[src/rtl/dsp_mac_sequencer_pkg.sv]
// Shared definitions for the DSP MAC sequencer: FSM states, token field layout
// and the legal pipeline-depth range.
package dsp_mac_sequencer_pkg;

  typedef enum logic [1:0] {
    ST_IDLE  = 2'd0,
    ST_RUN   = 2'd1,
    ST_DRAIN = 2'd2,
    ST_DONE  = 2'd3
  } state_t;

  localparam int TOK_V     = 0;
  localparam int TOK_FIRST = 1;
  localparam int TOK_LAST  = 2;
  localparam int TOK_W     = 3;

  localparam int PIPE_DEPTH_MIN = 2;
  localparam int PIPE_DEPTH_MAX = 8;

  function automatic bit pipe_depth_ok(input int depth);
    return (depth >= PIPE_DEPTH_MIN) && (depth <= PIPE_DEPTH_MAX);
  endfunction

endpackage

[src/rtl/dsp_tok_pipe.sv]
// Non-stalling shift register of {last, first, v} tokens that shadows the
// datapath stages; every stage is exposed so the controller can derive enables.
module dsp_tok_pipe
  import dsp_mac_sequencer_pkg::*;
#(
  parameter int DEPTH = 3
) (
  input  logic                         clk,
  input  logic                         rst,
  input  logic [TOK_W-1:0]             tok_in,
  output logic [DEPTH-1:0][TOK_W-1:0]  tok
);

  logic [DEPTH-1:0][TOK_W-1:0] tok_reg;

  generate
    for (genvar gi = 0; gi < DEPTH; gi++) begin : g_stage
      if (gi == 0) begin : g_head
        always_ff @(posedge clk) begin
          if (rst) tok_reg[gi] <= '0;
          else     tok_reg[gi] <= tok_in;
        end
      end else begin : g_body
        always_ff @(posedge clk) begin
          if (rst) tok_reg[gi] <= '0;
          else     tok_reg[gi] <= tok_reg[gi-1];
        end
      end
    end
  endgenerate

  assign tok = tok_reg;

endmodule

[src/rtl/dsp_mac_sequencer.sv]
// Control FSM for a pipelined DSP multiply-accumulate slice: counts operand
// accepts for a run and drives per-stage enables, clear and load/accumulate.
module dsp_mac_sequencer
  import dsp_mac_sequencer_pkg::*;
#(
  parameter int PIPE_DEPTH = 3,
  parameter int LEN_W      = 8
) (
  input  logic                  clk,
  input  logic                  rst,
  input  logic                  start,
  input  logic [LEN_W-1:0]      len,
  input  logic                  in_valid,
  output logic                  in_ready,
  output logic [PIPE_DEPTH-1:0] ce_stage,
  output logic                  acc_load,
  output logic                  dsp_rst,
  output logic                  res_valid,
  input  logic                  res_ready,
  output logic                  busy
);

  generate
    if (!pipe_depth_ok(PIPE_DEPTH)) begin : g_bad_depth
      $error("dsp_mac_sequencer: PIPE_DEPTH out of range 2..8");
    end
  endgenerate

  state_t                            state_reg;
  state_t                            state_next;
  logic   [LEN_W-1:0]                remaining_reg;
  logic                              first_pending_reg;
  logic                              accept;
  logic                              last_accept;
  logic                              last_at_p;
  logic   [TOK_W-1:0]                tok_in;
  logic   [PIPE_DEPTH-1:0][TOK_W-1:0] tok;

  assign accept      = in_ready & in_valid;
  assign last_accept = accept && (remaining_reg == LEN_W'(1));
  // Token at stage PIPE_DEPTH-2 drives the P-register update this cycle.
  assign last_at_p   = tok[PIPE_DEPTH-2][TOK_V] & tok[PIPE_DEPTH-2][TOK_LAST];

  always_ff @(posedge clk) begin
    if (rst) state_reg <= ST_IDLE;
    else     state_reg <= state_next;
  end

  always_comb begin
    state_next = state_reg;
    case (state_reg)
      ST_IDLE:  if (start) state_next = (len == '0) ? ST_DONE : ST_RUN;
      ST_RUN:   if (last_accept) state_next = ST_DRAIN;
      ST_DRAIN: if (last_at_p) state_next = ST_DONE;
      ST_DONE:  if (res_ready) state_next = ST_IDLE;
      default:  state_next = ST_IDLE;
    endcase
  end

  always_comb begin
    in_ready  = (state_reg == ST_RUN);
    res_valid = (state_reg == ST_DONE);
    busy      = (state_reg != ST_IDLE);
    dsp_rst   = (state_reg == ST_IDLE) && start;
  end

  always_ff @(posedge clk) begin
    if (rst) begin
      remaining_reg     <= '0;
      first_pending_reg <= 1'b0;
    end else if ((state_reg == ST_IDLE) && start) begin
      remaining_reg     <= len;
      first_pending_reg <= 1'b1;
    end else if (accept) begin
      remaining_reg     <= remaining_reg - 1'b1;
      first_pending_reg <= 1'b0;
    end
  end

  always_comb begin
    tok_in            = '0;
    tok_in[TOK_V]     = accept;
    tok_in[TOK_FIRST] = accept & first_pending_reg;
    tok_in[TOK_LAST]  = last_accept;
  end

  dsp_tok_pipe #(
    .DEPTH (PIPE_DEPTH)
  ) u_tok_pipe (
    .clk    (clk),
    .rst    (rst),
    .tok_in (tok_in),
    .tok    (tok)
  );

  assign ce_stage[0] = accept;
  generate
    for (genvar gi = 1; gi < PIPE_DEPTH; gi++) begin : g_ce
      assign ce_stage[gi] = tok[gi-1][TOK_V];
    end
  endgenerate

  assign acc_load = tok[PIPE_DEPTH-2][TOK_FIRST] & tok[PIPE_DEPTH-2][TOK_V];

  // The final stage and unused flag bits exist for observability only.
  logic unused_tok;
  assign unused_tok = ^tok;

endmodule

[config.mk]
export PLATFORM = asap7
export DESIGN_NAME = dsp_mac_sequencer
export DESIGN_NICKNAME = d
export VERILOG_FILES = /design/src/rtl/dsp_mac_sequencer_pkg.sv /design/src/rtl/dsp_tok_pipe.sv /design/src/rtl/dsp_mac_sequencer.sv
export SDC_FILE = /design/constraint.sdc
export NUM_CORES = 1
export LEC_CHECK = 0
export ABC_AREA = 0
export BUFFER_PORTS_ARGS = -buffer_cell BUFx2_ASAP7_75t_R
export CORE_MARGIN = 1.5
export CORE_UTILIZATION = 51
export CORNER = BC
export DETAILED_ROUTE_END_ITERATION = 6
export PLACE_DENSITY = 0.82
export SETUP_SLACK_MARGIN = 30.0
export SLEW_MARGIN = 10
export SYNTH_ARGS = -nofsm -noshare
export SYNTH_HDL_FRONTEND = slang
export SYNTH_HIERARCHICAL = 1
export SYNTH_MINIMUM_KEEP_SIZE = 0
export SYNTH_SLANG_ARGS = --single-unit
[constraint.sdc]
# times in ps, capacitances in fF
create_clock -name clk -period 450 [get_ports clk]
set_clock_uncertainty 15 [all_clocks]
set_input_delay 90 -clock clk [delete_from_list [all_inputs] [get_ports clk]]
set_output_delay 90 -clock clk [all_outputs]
set_load 1 [all_outputs]
# Word-level counts from Yosys, hierarchy flattened
# Index checks and enable logic that the tools add are counted.
[op_classes]
add_sub_neg = 1
multipliers = 0
div = 0
order_cmp = 0
n_eq_ne = 8
shift = 0
mux = 10
bitwise = 4
n_reduce_logical = 7
[ops]
columns = ["cell", "n"]
rows = [
  ["two-way mux 8 bit", 2],
  ["two-way mux 2 bit", 5],
  ["equality test 8 x 1 -> 1 bit (second input constant)", 1],
  ["zero test 8 bit", 1],
  ["one-hot mux 2 bit (4 select lines)", 1],
  ["subtractor 8 x 1 -> 8 bit (second input constant)", 1],
  ["AND 1 bit", 4],
  ["equality test 2 bit (second input constant)", 2],
  ["inequality test 2 x 1 -> 1 bit (second input constant)", 2],
  ["inequality test 2 bit (second input constant)", 2],
  ["AND reduction 4 bit", 1],
  ["nonzero test 2 bit", 2],
  ["equality test 2 x 1 -> 1 bit (second input constant)", 1],
  ["logical AND 1 bit", 2],
  ["zero test 2 bit", 1],
  ["two-way mux 1 bit", 2],
]
[totals]
reg_bits = 17
latch_bits = 0
ram_bits = 0
romBits = 0
inputBits = 13
output_inout_bits = 8
wordCells = 35
mem_count = 0

# Longest topological paths before layout
# Gate-level depths: netlist of the first run.
[depth]
depth_word = 5
mapped_depth = 7

# Modules after synthesis
# The synthesis of the first run kept the hierarchy.
[by_module_without_submodules]
columns = ["module", "n_inst", "cells_per_inst", "area_per_inst_um2", "seq_area_each_um2"]
rows = [
  ["dsp_mac_sequencer", 1, 105, 12.947, 3.208],
  ["dsp_tok_pipe", 1, 29, 4.228, 2.624],
]

# Least setup slack after synthesis of the first run
# OpenSTA, ideal clock, no wires.
[synth_timing]
path_type = "input port to output port"
startpoint = "input port in_valid"
endpoint = "output port ce_stage[0]"
arrival_time_ps = 158.1
t_required_ps = 345.0
setup_slack_ps = 186.9
cell_stages = 4
n_path_buf = 3
cell_sequence = "BUFx2 > AND3x1 > BUFx3 > BUFx2"
[synth_via]
elab_chain_len = 1
[synth_rtl]
columns = ["element", "line", "rtl"]
rows = [
  ["start, declared", "dsp_mac_sequencer.sv:13", "input logic in_valid,"],
  ["AND 1 bit", "dsp_mac_sequencer.sv:39", "assign accept = in_ready & in_valid;"],
  ["end, declared", "dsp_mac_sequencer.sv:15", "output logic [PIPE_DEPTH-1:0] ce_stage,"],
]
# Every way passes these cells.

# Final worst setup path of the first run
[layout_timing]
startpoint = "register state_reg[1]"
endpoint = "output port dsp_rst"
[layout_via]
elab_chain_len = 2
[layout_rtl]
columns = ["element", "line", "rtl"]
rows = [
  ["start, declared", "dsp_mac_sequencer.sv:29", "state_t state_reg;"],
  ["start signal, assigned", "dsp_mac_sequencer.sv:46", "else state_reg <= state_next;"],
  ["zero test 2 bit", "dsp_mac_sequencer.sv:64", "dsp_rst = (state_reg == ST_IDLE) && start;"],
  ["logical AND 1 bit", "dsp_mac_sequencer.sv:64", ""],
  ["end, declared", "dsp_mac_sequencer.sv:17", "output logic dsp_rst,"],
]
# Every way passes these cells.

==> results of run 1 <==
layout make-up:
type,instances,share of cell area
Multi-Input combinational cell,80,0.494
Sequential cell,17,0.275
Clock buffer,4,0.0364
Inverter,17,0.0486
Timing Repair Buffer,20,0.0810
Tap cell,40,0.0648
how the worst min path moves through the flow:
stage | start | end | slack [ps] | cells past startpoint
after floorplan | u_tok_pipe/tok[1] | u_tok_pipe/tok[4] | 18 | 1
after global routing | u_tok_pipe/tok[2] | u_tok_pipe/tok[5] | 21 | 1
after detailed placement | u_tok_pipe/tok[1] | u_tok_pipe/tok[4] | 19 | 1
after CTS | u_tok_pipe/tok[1] | u_tok_pipe/tok[4] | 20 | 1
final | u_tok_pipe/tok[1] | u_tok_pipe/tok[4] | 19 | 1
after global placement | u_tok_pipe/tok[2] | u_tok_pipe/tok[5] | 18 | 1
critical path, stage by stage (launching register included):
cell	delay [ps]
DFFHQNx1	77
NAND3x2	48
INVx4	18
BUFx2	20
per-stage QoR:
| step | power (W) | area [um2] | setup slack [ps] |
|---|---|---|---|
| finish | 0.000195 | 18.0 | 144 |
| floorplan | 0.000133 | 15.8 | 187 |
| global route | 0.000200 | 18.0 | 137 |
| CTS | 0.000195 | 18.0 | 145 |
| global placement | 0.000137 | 17.4 | 172 |
| detailed placement | 0.000138 | 17.4 | 170 |
power breakdown:
part | internal [W] | switching, W | total, W
registers | 0.0000656 | 0.00000879 | 0.0000744
clock network | 0.0000385 | 0.0000206 | 0.0000591
logic | 0.0000317 | 0.0000295 | 0.0000612
metal layers:
layer  routed length, um  up-vias  track usage  part of all wire
M7                     0        -            0                 0
M4                    27       15       0.0189             0.094
M2                   109      610        0.112              0.38
M1                     -      450            -                 -
M5                    12        0       0.0192             0.042
M3                   137       57       0.0980              0.48
M6                     0        0            0                 0
==> impl_metrics.py, run 1 <==
metrics = {
    "run_status": {
        "status": "completed",
    },
    "route": {
        "drc": 0,
        "vias": 1132,
        "drt_iter0_drc": 14,
        "wl_um": 287,
        "drt-pass1-iter-count": 3,
        "wire_per_inst_um": 1.61,
        "via_per_inst": 6.36,
        "ant_nets": 0,
    },
    "timing": {
        "layout_min_cycle_time_ps": 306,
        "finalSetupViolations": 0,
        "worst_pin_slew_ps": 97.3,
        "tns_ps": 0,
        "holdWs_ps": 19.4,
        "relSlewSlack": 0.696,
        "hold_viol_final": 0,
        "slew_violations": 0,
        "period_share": 0.681,
        "rsz0062_at_grt": "no",
        "fmax_mhz": 3270,
    },
    "clock_network": {
        "cts_buffer_depth": 2,
        "cts_hold_buffers": 0,
        "clock_latency_ps": 34,
        "cts_resized": 0,
        "clkSlewWorstSetupHoldPaths_ps": 25,
        "cts_tree": "done",
        "cts_root_buf": "BUFx2",
        "cts_sinks": 17,
        "numCtsBuffers": 3,
        "postCtsSetupBuffers": 0,
        "h-tree-depth": 1,
    },
    "finish": {
        "regArea_um2": 4.96,
        "nNetsFinal": 152,
        "final_cells": 178,
        "diodes": 0,
        "drive_gt1_frac": 0.442,
        "multiInputGateArea_um2": 8.89,
        "final_cell_mix": "BUFx2 (23), DFFHQNx1 (17), INVx1 (14)",
        "layout_commonest_cell": "BUFx2",
        "largest_reg_flops": 8,
        "fillers": 149,
        "areaGrowthSynthToFinish_pct": 13.8,
        "final_core_util": 0.605,
    },
    "global_routing": {
        "grt_pass1_wl_um": 501,
        "grtUsageTotal": 0.0510,
        "grt_pass1_vias": 1119,
        "overflow": 0,
        "grt_max_degree": 16,
    },
    "floorplanning": {
        "core-area_um2": 29.7,
        "rows": 20,
        "start_util": 0.532,
        "die_w_um": 8.57,
        "die_area_um2": 73.4,
        "fp.dieH_um": 8.57,
        "ios": 21,
    },
    "setup_path": {
        "r2r-end": "remaining_reg[5]",
        "r2r_slack_ps": 229,
        "critical_path_class": "flop to output port",
        "cp-end-kind": "output port",
        "worstPathMaxFanout": 15,
        "reg2regPathDepth": 5,
        "worstPathArrival_ps": 201,
        "cp-start-kind": "flop",
        "reg2reg_from": "state_reg[1]",
        "worstPathRequired_ps": 345,
        "crit_start": "state_reg[1]",
        "endpoint": "dsp_rst",
    },
    "place": {
        "dp_hpwl_um": 232,
        "dp.cells": 174,
        "port_buffers": 20,
        "routabilityCongestion": 0.469,
    },
    "logic_synthesis": {
        "synth_area_um2": 15.8,
        "yosysWarnings": 33,
        "synthesis.nets": 136,
        "syn_inst": 123,
        "syn_area_per_cell_um2": 0.129,
    },
    "power_and_ir_drop": {
        "powerDensity_mw_per_mm2": 10800,
        "p_leak_nw": 11.1,
        "peakVddDrop_uv": 7540,
    },
    "run": {
        "maxCapViolCount": 0,
    },
    "min_path": {
        "hold_class": "flop to flop",
    },
}
Note: power is estimated with default switching activity, not from simulation.
==> run 2: changes to the inputs <==
--- a/config.mk
+++ b/config.mk
@@ -5,13 +5,13 @@
 export SDC_FILE = /design/constraint.sdc
 export NUM_CORES = 1
 export LEC_CHECK = 0
-export ABC_AREA = 0
+export ABC_AREA = 1
 export BUFFER_PORTS_ARGS = -buffer_cell BUFx2_ASAP7_75t_R
 export CORE_MARGIN = 1.5
 export CORE_UTILIZATION = 51
 export CORNER = BC
 export DETAILED_ROUTE_END_ITERATION = 6
-export PLACE_DENSITY = 0.82
+export PLACE_DENSITY = 0.85
 export SETUP_SLACK_MARGIN = 30.0
 export SLEW_MARGIN = 10
 export SYNTH_ARGS = -nofsm -noshare
==> constraint.sdc (replaced) <==
# times in ps, capacitances in fF
create_clock -name clk -period 266 [get_ports clk]
set_clock_uncertainty 15 [all_clocks]
set_input_delay 53.2 -clock clk [delete_from_list [all_inputs] [get_ports clk]]
set_output_delay 53.2 -clock clk [all_outputs]
set_load 1 [all_outputs]
==> run 2 against run 1 <==
Compared with the run above:
- final cell count rose by 17%
- sequential power up 130%
- count of clock-buffer cells in the layout is the same
- area after synthesis rose by 5.7%
- register-to-register slack got worse by 170 ps
- sequential share of layout area decreased by 2.4 points
- routed wire length is 1.0% higher
- critical path depth decreased by 1
- combinational power grew to 5.0 times the previous value
- first-iteration DRC count is 36% higher
- die area is 3.7% higher
- critical path type unchanged
- highest routed layer unchanged
==> impl_metrics.py, run 2 <==
metrics = {
    "run_status": {
        "status": "completed",
    },
    "clock_network": {
        "cts_sinks": 17,
        "cts_tree": "done",
        "cts_buffer_depth": 2,
        "h-tree-depth": 1,
        "cts_root_buf": "BUFx2",
        "numCtsBuffers": 3,
        "clkSlewWorstSetupHoldPaths_ps": 23,
        "clock_latency_ps": 33,
    },
    "setup_path": {
        "critPathSlowestCell": "DFFHQNx1",
        "critical_path_class": "flop to output port",
        "r2r-end": "remaining_reg[4]",
        "reg2reg_from": "state_reg[0]",
        "crit_start": "state_reg[1]",
        "worstPathMaxFanout": 12,
        "worstPathArrival_ps": 160,
        "cp-start-kind": "flop",
        "max_stage_delay_ps": 60,
        "worstPathRequired_ps": 198,
        "r2r_slack_ps": 64,
        "cp-end-kind": "output port",
        "path_cells": "AND3x2 -> BUFx2",
        "reg2regPathDepth": 10,
    },
    "place": {
        "place_ws_ps": 45.3,
        "port_buffers": 20,
        "dp_hpwl_um": 247,
        "routabilityCongestion": 0.466,
    },
    "finish": {
        "multiInputGateArea_um2": 9.80,
        "fillers": 161,
        "nNetsFinal": 183,
        "drive_gt1_frac": 0.325,
        "final_core_util": 0.643,
        "areaGrowthSynthToFinish_pct": 17.8,
        "regArea_um2": 4.96,
        "final_cell_mix": "INVx1 (25), BUFx2 (23), NOR2x1 (17), DFFHQNx1 (17), NAND2x1 (16)",
        "largest_reg_flops": 8,
        "diodes": 0,
        "layout_commonest_cell": "INVx1",
    },
    "floorplanning": {
        "ios": 21,
        "die_area_um2": 76.1,
        "core-area_um2": 30.6,
        "fp.dieH_um": 8.73,
        "rows": 20,
        "start_util": 0.546,
        "die_w_um": 8.73,
    },
    "timing": {
        "hold_viol_final": 0,
        "period_share": 0.859,
        "holdWs_ps": 20.7,
        "finalSetupViolations": 0,
        "tns_ps": 0,
        "layout_setup_ws_ps": 37.4,
        "rsz0062_at_grt": "no",
        "fmax_mhz": 4370,
        "slew_violations": 0,
        "worst_pin_slew_ps": 72.6,
        "relSlewSlack": 0.773,
        "layout_min_cycle_time_ps": 229,
    },
    "route": {
        "wire_per_inst_um": 1.39,
        "drt-pass1-iter-count": 3,
        "vias": 1196,
        "via_per_inst": 5.72,
        "drt_iter0_drc": 19,
        "drc": 0,
        "wl_um": 290,
        "ant_nets": 0,
    },
    "power_and_ir_drop": {
        "pwr-share-seq": 0.306,
        "p_switching_w": 0.000244,
        "powerDensity_mw_per_mm2": 27800,
        "intPower_w": 0.000303,
        "totalPowerFinal_w": 0.000547,
        "combPwrFrac": 0.561,
        "pwr-share-clk": 0.133,
        "p_sw_frac": 0.446,
        "p_leak_nw": 11.1,
        "peakVddDrop_uv": 13600,
    },
    "run": {
        "maxCapViolCount": 0,
    },
    "global_routing": {
        "grt_max_degree": 14,
        "overflow": 0,
        "grtUsageTotal": 0.0488,
        "grt_pass1_vias": 1161,
        "grt_pass1_wl_um": 498,
    },
    "logic_synthesis": {
        "syn_inst": 144,
        "syn_area_per_cell_um2": 0.116,
        "yosysWarnings": 33,
        "synth_area_um2": 16.7,
        "synthesis.nets": 157,
    },
    "min_path": {
        "hold_end": "remaining_reg[1]",
        "hold_class": "input port to flop",
        "hold_depth": 3,
        "min_from": "len[1]",
    },
}
==> run 2: worst max-delay path by stage <==
stage	to	slack (ps)
4_1_cts	ce_stage[0]	36
3_5_place_dp	remaining_reg[6]	45
2_1_floorplan	remaining_reg[6]	79
3_3_place_gp	remaining_reg[6]	48
6_report	dsp_rst	37
5_1_grt	dsp_rst	32
==> run 2: critical path, delay by kind of cell, from the launching register on <==
| family | cells | cell delay [ps] |
|---|---|---|
| flip-flops | 1 | 60 |
| buffers and inverters | 1 | 21 |
| AND/OR/NAND/NOR | 1 | 42 |
==> run 2: timing repair <==
item,in CTS,in global routing
pin swaps,0,1
hold buffers,0,0
gates resized for setup,1,0
setup endpoints to repair,1,1
setup buffers,0,5
==> run 2: layout make-up <==
type                            instances  share of cell area
Timing Repair Buffer                   26               0.101
Tap cell                               40              0.0592
Sequential cell                        17               0.252
Multi-Input combinational cell         94               0.497
Inverter                               28              0.0681
Clock buffer                            4              0.0229
==> run 2: power by group through the flow <==
stage | Combinational [W] | Sequential (W) | Clock (W)
4_1_cts | 0.000299 | 0.000167 | 0.0000731
2_1_floorplan | 0.000269 | 0.000168 | 0
3_5_place_dp | 0.000298 | 0.000172 | 0
5_1_grt | 0.000323 | 0.000169 | 0.0000762
3_3_place_gp | 0.000295 | 0.000171 | 0
6_report | 0.000307 | 0.000168 | 0.0000726
==> run 2: per-layer routing <==
| metal | vias to the layer above | GRT usage | wire (um) |
|---|---|---|---|
| M2 | 604 | 0.103 | 105 |
| M1 | 500 | - | - |
| M3 | 73 | 0.0951 | 139 |
| M4 | 19 | 0.0169 | 30 |
| M6 | 0 | 0 | 0 |
| M7 | - | 0 | 0 |
| M5 | 0 | 0.0231 | 15 |
==> run 2: per-stage QoR <==
step / cells / cell area, um2
floorplan: 144 / 16.7
global placement: 200 / 18.8
detailed placement: 200 / 18.8
CTS: 204 / 19.3
global route: 209 / 19.7
finish: 209 / 19.7
